## src/rtl/serial_rx_pkg.sv

```systemverilog
// Shared constants and state encoding for the serial frame receiver.
package serial_rx_pkg;

    localparam int unsigned STATE_W = 2;

    localparam logic [STATE_W-1:0] ST_IDLE   = 2'd0;
    localparam logic [STATE_W-1:0] ST_DATA   = 2'd1;
    localparam logic [STATE_W-1:0] ST_PARITY = 2'd2;
    localparam logic [STATE_W-1:0] ST_STOP   = 2'd3;

    localparam logic START_BIT = 1'b1;
    localparam logic STOP_BIT  = 1'b0;

    typedef enum logic [STATE_W-1:0] {
        S_IDLE   = ST_IDLE,
        S_DATA   = ST_DATA,
        S_PARITY = ST_PARITY,
        S_STOP   = ST_STOP
    } state_t;

endpackage

```

## src/rtl/serial_bit_counter.sv

```systemverilog
// Data-bit position counter: modulus-WIDTH up-counter with clear, enable and terminal flag.
module serial_bit_counter #(
    parameter  int unsigned WIDTH = 8,
    localparam int unsigned CW    = $clog2(WIDTH)
) (
    input  logic          CLK,
    input  logic          RST,
    input  logic          clr,
    input  logic          en,
    output logic [CW-1:0] cnt,
    output logic          last_c
);

    assign last_c = (cnt == CW'(WIDTH - 1));

    always_ff @(posedge CLK or posedge RST) begin
        if (RST) begin
            cnt <= '0;
        end else if (clr) begin
            cnt <= '0;
        end else if (en) begin
            cnt <= last_c ? '0 : cnt + CW'(1);
        end
    end

endmodule

```

## src/rtl/serial_frame_rx.sv

```systemverilog
// Serial frame receiver: start '1', WIDTH data bits LSB-first, [even parity], stop '0'.
// Optional parity checking is enabled by defining PARITY_CHECK_EN.
module serial_frame_rx
    import serial_rx_pkg::*;
#(
    parameter int unsigned WIDTH = 8
) (
    input  logic             CLK,
    input  logic             RST,
    input  logic             Din,
    output logic [WIDTH-1:0] Dout,
    output logic             Valid,
    output logic             FrameErr,
`ifdef PARITY_CHECK_EN
    output logic             ParErr,
`endif
    output logic             Busy
);

    localparam int unsigned CW = $clog2(WIDTH);

    state_t           state;
    logic [WIDTH-1:0] shreg;
    logic [CW-1:0]    cnt;
    logic             cnt_last_c;
`ifdef PARITY_CHECK_EN
    logic             par_bit;
`endif

    // Counter only runs while shifting data; held at zero otherwise so each frame starts at bit 0
    serial_bit_counter #(.WIDTH(WIDTH)) u_bit_counter (
        .CLK    (CLK),
        .RST    (RST),
        .clr    (state != S_DATA),
        .en     (state == S_DATA),
        .cnt    (cnt),
        .last_c (cnt_last_c)
    );

    always_ff @(posedge CLK or posedge RST) begin
        if (RST) begin
            state    <= S_IDLE;
            shreg    <= '0;
            Dout     <= '0;
            Valid    <= 1'b0;
            FrameErr <= 1'b0;
            Busy     <= 1'b0;
`ifdef PARITY_CHECK_EN
            ParErr   <= 1'b0;
            par_bit  <= 1'b0;
`endif
        end else begin
            Valid    <= 1'b0;
            FrameErr <= 1'b0;
`ifdef PARITY_CHECK_EN
            ParErr   <= 1'b0;
`endif
            case (state)
                S_IDLE: begin
                    if (Din == START_BIT) begin
                        state <= S_DATA;
                        Busy  <= 1'b1;
                    end
                end
                S_DATA: begin
                    shreg[cnt] <= Din;
                    if (cnt_last_c) begin
`ifdef PARITY_CHECK_EN
                        state <= S_PARITY;
`else
                        state <= S_STOP;
`endif
                    end
                end
`ifdef PARITY_CHECK_EN
                S_PARITY: begin
                    par_bit <= Din;
                    state   <= S_STOP;
                end
`endif
                S_STOP: begin
                    state <= S_IDLE;
                    Busy  <= 1'b0;
                    // Payload is delivered even on parity error; only a bad stop bit discards it
                    if (Din == STOP_BIT) begin
                        Dout  <= shreg;
                        Valid <= 1'b1;
`ifdef PARITY_CHECK_EN
                        ParErr <= (^shreg) ^ par_bit;
`endif
                    end else begin
                        FrameErr <= 1'b1;
                    end
                end
                default: begin
                    state <= S_IDLE;
                    Busy  <= 1'b0;
                end
            endcase
        end
    end

endmodule

```

## config.mk

```make
export PLATFORM = asap7
export DESIGN_NAME = serial_frame_rx
export DESIGN_NICKNAME = d
export VERILOG_FILES = /design/src/rtl/serial_rx_pkg.sv /design/src/rtl/serial_bit_counter.sv /design/src/rtl/serial_frame_rx.sv
export SDC_FILE = /design/constraint.sdc
export NUM_CORES = 1
export LEC_CHECK = 0
export BUFFER_PORTS_ARGS = -buffer_cell BUFx3_ASAP7_75t_R
export CAP_MARGIN = 20
export CELL_PAD_IN_SITES_DETAIL_PLACEMENT = 0
export CELL_PAD_IN_SITES_GLOBAL_PLACEMENT = 1
export CORE_ASPECT_RATIO = 1.4
export CORE_MARGIN = 1.5
export CORE_UTILIZATION = 46
export CORNER = WC
export DETAILED_ROUTE_END_ITERATION = 6
export GPL_ROUTABILITY_DRIVEN = 0
export GPL_TIMING_DRIVEN = 0
export PLACE_DENSITY = 0.77
export SLEW_MARGIN = 20
export SYNTH_ARGS = -nofsm -noshare
export SYNTH_HDL_FRONTEND = slang
export SYNTH_SLANG_ARGS = --single-unit
```

## constraint.sdc

```tcl
# times in ps, capacitances in fF
create_clock -name CLK -period 752 [get_ports CLK]
set_input_delay 75.2 -clock CLK [delete_from_list [all_inputs] [get_ports CLK]]
set_output_delay 75.2 -clock CLK [all_outputs]
set_load 5 [all_outputs]
```

==> impl_results.md, run 1 <==
* Post-Place Cells at 188
* Fraction of registers with async set/reset at 100.0%
* DIE AREA at 80.26 um^2
* Unrepaired setup endpoints after global routing: no
* Max Freq at 2884 MHz
* CTS tree: done
* Cells after synthesis at 102
* Sequential share of the synthesized area at between 50% and 60%
* Top sig layer: M5
* DR vias at around 950
* Chip height at 10.02 um
* LEAKAGE at about 180 nW
* Worst-Margin Slew at 157.8 ps
* Worst path required time at 798 ps
* Largest net degree at the start of global routing at 25
* Critical Path AT at 393 ps
* TritonCTS buffer count at 3
* # IOs at 14
* Root buffer cell: BUFx2
* Vias/cell at 4.953
* Max-cap violations at 0
* Final net count at 146
* Slew HR at 50.68%
* CTS max path bufs at 2
* Yosys top cell area share at 56.22%
* Total grt overflow at 0
* GRT Overall Usage at 3.805%
* Yosys cell types at 20
* Synth top cells by count: DFFASRHQNx1 (24), INVx1 (16), NAND2x1 (11)
* CP Launch Type: register
* Slew Limit Fails at 0
* CP Class: register to register
* Worst skew pair latency at slightly above 70 ps
* Syn. warnings at 1
* Die width at approximately 8 um
* Global-route wire length before repair at around 410 um
* Post-synth top area cell: DFFASRHQNx1
* First-pass detailed-route iteration total at 2
* Hold Path Class: input port to asynchronous set/reset pin
* Post-CTS Resized at 0
* Detailed placement HPWL at 185 um
* Htree depth at 1
* Std cell rows at 25
* Crit share post-route at 46.10%
* Hold Buf Count CTS at 0
* Port Buffers at 13
* Mapped Area at 16.18 um^2
* Fraction of final layout cells with drive strength greater than 1 at roughly a third
* Most frequent cell after synthesis: DFFASRHQNx1
* DRT Wirelength at 235 um
* CP max FO at 10
* M3 wire length at between 100 and 150 um
* Worst setup EP type: register
* Fin cells at around 190
* Worst-path clk slew at 59 ps
* Top cells by area, synth: DFFASRHQNx1 (56%), OA21x2 (6.3%), NAND2x1 (5.9%), OAI21x1 (5.0%), OR3x1 (4.9%)
* Initial Util at a little under 50%
* Final setup fails at 0
* Detail Route Antenna Nets at 0
* Final Hold Viols at 0
* Final min period at 346.7 ps
* Vias in the first global route at 906
* Avg WL per Cell at 1.224 um
* Synth Register Bits at 24
* Wl on M2 at 86 um
* 1st-iter DRT viols at 17
* Setup TNS at 0 ps
* # DRC at 0
* Top FF cell, synth: DFFASRHQNx1
* Core area at 33.53 um^2
* DR WL M4 at 12 um
* Max Clock Skew at 7.355 ps
* Clk sinks at 24
* Status: finished clean
* Worst VDD drop at ~0.0025 V
* Setup bufs post-CTS at 0
* # diodes at 0
* Power density cells at approximately 7400 nW/um^2
* Area growth syn-to-layout at 24.77%
* Post-synthesis average cell area at roughly 0.16 um^2
## metal layers
| metal | vias up | GRT usage [%] |
|---|---|---|
| M5 | 0 | 1.231 |
| M6 | 0 | 0 |
| M3 | 30 | 8.676 |
| M2 | 538 | 7.236 |
| M1 | 373 | - |
| M4 | 10 | 1.143 |
| M7 | - | 0 |
## cell families after synthesis
kind of cell	count (synthesis)	synth area share, %
xor gates and xnor gates	1	0.9910
and+or+nand+nor	35	20.45
DFF	24	56.22
AOI/OAI and AO/OA	19	12.97
buffers and inverters	22	9.099
other	1	0.2703
## layout make-up
type | instances | area [um^2]
buffer | 4 | 0.6415
clock buffer | 4 | 0.3937
fill | 193 | 13.34
inverter | 18 | 0.8456
multi-input combinational | 55 | 5.570
sequential | 24 | 9.098
tap | 50 | 1.458
tie | 24 | 1.050
timing repair buffer | 13 | 1.137
## critical path: stages, from the launching register on
cell and delay (ps):
DFFASRHQNx1 137, INVx2 37, AND3x1 47, BUFx6f 37, BUFx12f 31, OA21x2 30
## stage by stage
| step | setup WS [ps] | utilization, % | hold slack (ps) | power, W | instance area [um^2] |
|---|---|---|---|---|---|
| after global placement | 419.7 | 59.00 | 106.2 | 0.0001352 | 19.79 |
| final | 405.3 | 60.22 | 27.75 | 0.0001498 | 20.19 |
| after global routing | 398.1 | 60.22 | 27.28 | 0.0001555 | 20.19 |
| after CTS | 409.3 | 60.22 | 26.86 | 0.0001515 | 20.19 |
| after detailed placement | 418.2 | 59.04 | 106.1 | 0.0001364 | 19.80 |
| after floorplan | 439.0 | - | 101.4 | 0.0001216 | 17.19 |
## worst paths after layout
kind	cells past startpoint	slack [ps]	end	from
min reg2reg	2	100	Dout[4]	shreg[4]
max reg2reg	5	405	Dout[2]	state[0]
max in group asynchronous	2	682	u_bit_counter.cnt[2]	RST
min in group CLK	3	56	FrameErr	Din
min	2	28	Dout[4]	RST
max	5	405	Dout[2]	state[0]
## state kept, by name, indices dropped and copies added (netlist names)
name / count
state: 2
u_bit_counter.cnt: 3
FrameErr: 1
shreg: 8
Dout: 8
Busy: 1
Valid: 1
## layout by cell type (no fill, tap or decap), types with 3 or more instances in the layout
| cell | count |
|---|---|
| OR3x1 | 9 |
| BUFx3 | 14 |
| DFFASRHQNx1 | 24 |
| TIEHIx1 | 24 |
| OA21x2 | 10 |
| INVx1 | 15 |
| OAI21x1 | 7 |
| AND2x2 | 4 |
| AND2x4 | 4 |
| AND3x1 | 4 |
| NAND2x1 | 11 |
| BUFx2 | 3 |
## report_power, final
group	total, W	switching (W)	internal [W]	leakage (nW)
Sequential	0.0000602	0.00000996	0.0000501	59.8
Combinational	0.0000747	0.0000373	0.0000373	117
Clock	0.0000150	0.00000828	0.00000672	6.13
No activity file was read; power rests on OpenSTA's default activity.
==> run 2, diff against run 1 <==
- CORE_UTILIZATION: 46 -> 42
- PLACE_DENSITY: 0.77 -> 0.74
- clock period: 752 -> 293 ps (I/O delays scaled with it)
==> run 2 against run 1 <==
Effect of this change:
- the flow now finishes with violations (setup timing)
- via count grew 6.5%
- wire length increased by 6.4%
- register-to-register slack worse by 420 ps
- critical path type unchanged
- first-iteration DRC count is 24% lower
- clock power grew to 2.6 times the previous value
- combinational power grew to 2.9 times the previous value
- largest cell class unchanged
- final area is 7.2% higher
- non-clock buffer count increased by 16
- global-route usage about the same
==> impl_results.md, run 2 (synthesized netlist as in run 1, its figures left out) <==
* Status: complete, but fails checks
* Failing checks: setup timing
* Total grt overflow at 0 (unchanged)
* Reg2reg setup slack at -19 ps (-424 ps)
* CP Launch Type: register
* Detail Route Antenna Nets at 0 (unchanged)
* Critical path buffers and inverters at 1 (-2)
* Delay of the slowest critical-path stage at 123 ps (-14 ps)
* Vias in the first global route at 989 (+9.2%)
* Final worst-path setup slack at -18.63 ps (-423.9 ps)
* Port Buffers at 13 (unchanged)
* Max-cap violations at 0 (unchanged)
* # DRC at 0 (unchanged)
* Crit share post-route at 106.4% (+60 points)
* DRT Wirelength at 250 um (+6.4%)
* CP max FO at 6 (-4)
* Critical Path AT at 384 ps (-9 ps)
* Worst path required time at 365 ps (-433 ps)
* # diodes at 0 (unchanged)
* Internal cell power at 0.0002582 W (+170%)
* LEAKAGE at 219.3 nW (+20%)
* Post-route core utilization at 59.50% (-0.72 points)
* GRT Overall Usage at 3.759% (-0.046 points)
* First-pass detailed-route iteration total at 2 (unchanged)
* Setup TNS at -221.9 ps (-221.9 ps)
* CP Class: register to register
* Max Freq at 3209 MHz (+11%)
* Root buffer cell: BUFx2
* Hold Path Class: input port to asynchronous set/reset pin
* Detailed placement HPWL at 180.2 um (-2.6%)
* Final setup fails at 17 (+17)
* Worst setup EP type: register
* Core area at 36.39 um^2 (+8.5%)
* DIE AREA at 85.30 um^2 (+6.3%)
* Die width at 8.246 um (+2.9%)
* Area growth syn-to-layout at 33.78%
* Power density cells at 18750 nW/um^2 (+150%)
* Most frequent cells in the layout: DFFASRHQNx1 (24), TIEHIx1 (24), BUFx3 (19), INVx1 (15), BUFx2 (12)
* Final Hold Viols at 0 (unchanged)
* Largest net degree at the start of global routing at 25 (unchanged)
* Switching Share at 36.35% (-0.71 points)
* Clk sinks at 24 (unchanged)
* Worst VDD drop at 0.007287 V (+190%)
* Slew HR at 52.07% (+1.4 points)
* Slew Limit Fails at 0 (unchanged)
* Worst-Margin Slew at 153.4 ps (-4.452 ps)
* Clock share of power at 9.6% (-0.4 points)
* CTS tree: done
* Final net count at 162 (+11%)
* # IOs at 14 (unchanged)
* Biggest registers after layout: Dout x8, shreg x8, u_bit_counter.cnt x3
* Htree depth at 1 (unchanged)
* DR vias at 1013 (+6.5%)
* Chip height at 10.34 um (+3.3%)
* Worst-path clk slew at 60 ps (about the same)
* 1st-iter DRT viols at 13 (-4)
* Fin cells at 210 (+9.4%)
* Worst skew pair latency at 71 ps (about the same)
* Initial Util at 44.47% (-3.8 points)
* Sequential share of power at 37.1% (-3.1 points)
* TritonCTS buffer count at 3 (unchanged)
* P_sw at 0.0001476 W (+170%)
* Critical-path cell list: BUFx3, OR3x2, OR3x1, AND2x2
* Critical path's slowest cell: DFFASRHQNx1
* Combinational share of power at 53.4% (+3.6 points)
* CTS max path bufs at 2 (unchanged)
* Global-route wire length before repair at 426 um (+5.2%)
* Unrepaired setup endpoints after global routing: yes
* Final min period at 311.6 ps (-35.07 ps)
* Std cell rows at 26 (+4.0%)
* Fraction of final layout cells with drive strength greater than 1 at 39.24% (+7.6 points)
* Max Clock Skew at 7.324 ps (-0.03051 ps)
* Avg WL per Cell at 1.190 um (-2.7%)
* Vias/cell at 4.824 (-2.6%)
* Post-Place Cells at 190 (+1.1%)
* CP delay by family, top: simple AND/OR/NAND/NOR gates
==> run 2: changes by cell type in the layout (fill, tap and decap cells not counted) <==
cell	previous run	this run
BUFx2	3	12
BUFx3	14	19
BUFx6f	2	4
OR3x1	9	8
OR3x2	0	1
==> run 2: what timing repair did <==
action	in CTS	in global routing
endpoints found under the setup margin	18	18
hold endpoints to repair	24	0
hold buffers	1	0
setup buffers	12	3
gates resized for setup	2	2
pin swaps	7	4
==> run 2: layer usage <==
layer,routed length (um),track usage [%]
M7,0,0
M4,15,1.541
M6,0,0
M5,2,0.7069
M2,85,6.547
M3,146,9.078
==> run 2: stage by stage <==
step / worst slack [ps] / total power [W] / area (um^2) / hold WS [ps]
after CTS: -21.24 / 0.0004045 / 21.35 / 8.086
final: -18.63 / 0.0004060 / 21.65 / 6.520
after global placement: -38.16 / 0.0003472 / 19.84 / 99.41
after global routing: -28.83 / 0.0004217 / 21.65 / 6.902
after floorplan: -19.97 / 0.0003123 / 17.19 / 64.76
after detailed placement: -38.68 / 0.0003499 / 19.86 / 74.88
==> run 2: layout make-up <==
class	count	area, um^2
plain buffers	4	0.6415
clock buffers	4	0.3937
fillers	193	14.74
inverters	18	0.8456
multi-input cells	55	5.584
flip-flops and latches	24	9.098
well taps	52	1.516
tie cells	24	1.050
repair buffers	29	2.522
==> run 2: tightest hold or removal path: stages <==
cell   delay, ps
BUFx2         23
BUFx3         25
INVx2         60
==> run 2: path summary, 6_finish.rpt <==
check | from | endpoint | cells after the start
worst max-delay path | state[0] | shreg[5] | 4
worst min-delay path | RST | Dout[7] | 3
worst max register to register | state[0] | shreg[5] | 4
worst min register to register | shreg[2] | Dout[2] | 2
max in group asynchronous | RST | Busy | 3
min in group CLK | Din | FrameErr | 3
==> run 2: power groups by stage <==
stage	logic, W	clock network, W	registers, W
floorplan	0.000159	0	0.000154
global placement	0.000191	0	0.000157
detailed placement	0.000193	0	0.000157
CTS	0.000213	0.0000402	0.000151
global route	0.000227	0.0000417	0.000153
finish	0.000217	0.0000388	0.000150
==> run 3, diff against run 2 <==
- SKIP_LAST_GASP: default -> 1
==> run 3 against run 2 <==
Effect of this change:
- the flow still finishes with violations (setup timing)
- clock power about the same
- clock skew about the same
- sequential share of layout area stayed put
- worst hold slack is essentially flat
- power is essentially flat
==> impl_results.md, run 3 (synthesized netlist as in run 1, its figures left out) <==
* Final worst-path setup slack at -18.79 ps (-0.1566 ps)
* Max Clock Skew at 7.292 ps (-0.03231 ps)
* Biggest registers after layout: Dout x8, shreg x8, u_bit_counter.cnt x3
* DRT Wirelength at 249 um (-0.40%)
* LEAKAGE at 219.3 nW (unchanged)
* CP max FO at 6 (unchanged)
* Std cell rows at 26 (unchanged)
* Critical Path AT at 384 ps (about the same)
* Post-Place Cells at 190 (unchanged)
* CTS tree: done
* Post-layout power at 0.0004060 W (about the same)
* Fraction of final layout cells with drive strength greater than 1 at 39.24% (unchanged)
* Worst skew pair latency at 71 ps (about the same)
* Global-route wire length before repair at 426 um (unchanged)
* Hold Path Class: input port to asynchronous set/reset pin
* Crit share post-route at 106.4% (about the same)
* CP Launch Type: register
* Avg WL per Cell at 1.186 um (-0.40%)
* DR vias at 1006 (-0.69%)
* Failing checks: setup timing
* Placed cell areas at 19.86 um^2 (unchanged)
* Worst setup EP type: register
* # diodes at 0 (unchanged)
* FF/Latch Area at 9.098 um^2 (unchanged)
* Sequential share of power at 37.1% (about the same)
* 1st-iter DRT viols at 13 (unchanged)
* Status: complete, but fails checks
* # DRC at 0 (unchanged)
* TritonCTS buffer count at 3 (unchanged)
* Switching Share at 36.34% (about the same)
* Internal cell power at 0.0002582 W (about the same)
* CP Class: register to register
* Worst VDD drop at 0.007286 V (about the same)
* Slew Limit Fails at 0 (unchanged)
* First-pass detailed-route iteration total at 2 (unchanged)
* Fillcell total at 193 (unchanged)
* CTS max path bufs at 2 (unchanged)
* DIE AREA at 85.30 um^2 (unchanged)
* Most frequent cells in the layout: DFFASRHQNx1 (24), TIEHIx1 (24), BUFx3 (19), INVx1 (15), BUFx2 (12)
* # IOs at 14 (unchanged)
* Slew HR at 52.08% (about the same)
* Worst-Margin Slew at 153.3 ps (-0.04247 ps)
* Worst-path clk slew at 60 ps (about the same)
* Final setup fails at 17 (unchanged)
* Detailed placement HPWL at 180.2 um (unchanged)
* Unrepaired setup endpoints after global routing: yes
* Detail Route Antenna Nets at 0 (unchanged)
* Vias/cell at 4.790 (-0.69%)
* Footprint of the multi-input gates at 5.584 um^2 (unchanged)
* Final min period at 311.8 ps (+0.1566 ps)
* Clock share of power at 9.6% (about the same)
* Core area at 36.39 um^2 (unchanged)
* Root buffer cell: BUFx2
* Chip height at 10.34 um (unchanged)
* Vias in the first global route at 988 (-0.10%)
* Fin cells at 210 (unchanged)
* P_sw at 0.0001475 W (about the same)
* Worst path required time at 365 ps (about the same)
* Area growth syn-to-layout at 33.78% (unchanged)
* Total grt overflow at 0 (unchanged)
* Design area at 21.65 um^2 (unchanged)
* Final Hold Viols at 0 (unchanged)
* Port Buffers at 13 (unchanged)
* Die width at 8.246 um (unchanged)
* Combinational share of power at 53.4% (about the same)
* Final net count at 162 (unchanged)
* Initial Util at 44.47% (unchanged)
* Max-cap violations at 0 (unchanged)
* Htree depth at 1 (unchanged)
* Max Freq at 3207 MHz (about the same)
* GRT Overall Usage at 3.759% (unchanged)
* Clk sinks at 24 (unchanged)
* Largest net degree at the start of global routing at 25 (unchanged)
* Power density cells at 18750 nW/um^2 (about the same)
run 3: cell counts in the layout (fill, tap and decap cells not counted):
Identical to the previous run, type by type.
run 3: cell type report:
class	instances	area share, %
sequential	24	42.02
multi-input combinational	55	25.79
timing repair buffer	29	11.65
tap	52	7.003
tie	24	4.848
inverter	18	3.906
buffer	4	2.963
clock buffer	4	1.818
run 3: path summary, 6_finish.rpt:
check                          from        to  slack (ps)  cells after the start
max reg2reg                state[0]  shreg[5]         -19                      4
max in group asynchronous       RST      Busy         245                      3
max                        state[0]  shreg[5]         -19                      4
min reg2reg                shreg[2]   Dout[2]         103                      2
min                             RST   Dout[7]           7                      3
min in group CLK                Din  FrameErr          12                      3
run 3: repair_timing:
item	in CTS	in global routing
endpoints found under the hold margin	24	0
resized for setup	2	2
endpoints found under the setup margin	18	18
pin swaps	7	4
setup buffers	12	3
hold buffers	1	0
gates cloned	0	0
run 3: layer usage:
| metal | GRT usage (%) | part of all wire [%] | up-vias | routed length [um] |
|---|---|---|---|---|
| M1 | - | - | 405 | - |
| M2 | 6.547 | 34 | 566 | 85 |
| M3 | 9.078 | 59 | 28 | 146 |
| M4 | 1.541 | 6.0 | 7 | 15 |
| M5 | 0.7069 | 0.80 | 0 | 2 |
| M6 | 0 | 0 | 0 | 0 |
| M7 | 0 | 0 | - | 0 |
run 3: power by group through the flow:
| stage | Clock [W] | Combinational [W] | Sequential, W |
|---|---|---|---|
| 2_1_floorplan | 0 | 0.000159 | 0.000154 |
| 3_3_place_gp | 0 | 0.000191 | 0.000157 |
| 3_5_place_dp | 0 | 0.000193 | 0.000157 |
| 4_1_cts | 0.0000402 | 0.000213 | 0.000151 |
| 5_1_grt | 0.0000417 | 0.000227 | 0.000153 |
| 6_report | 0.0000388 | 0.000217 | 0.000150 |
run 3: worst max-delay path, cell delays in order, from the launching register on:
cell and delay [ps]:
DFFASRHQNx1 123, BUFx3 43, OR3x2 66, OR3x1 49, AND2x2 31
run 3: through the flow:
step	worst slack (ps)	setup TNS (ps)	hold slack (ps)	util [%]
floorplan	-19.97	-192.7	64.76	-
global placement	-38.16	-463.7	99.41	54.53
detailed placement	-38.68	-501.8	74.88	54.57
CTS	-21.24	-271.9	8.086	58.65
global route	-28.83	-358.9	6.902	59.50
finish	-18.79	-229.2	6.560	59.50
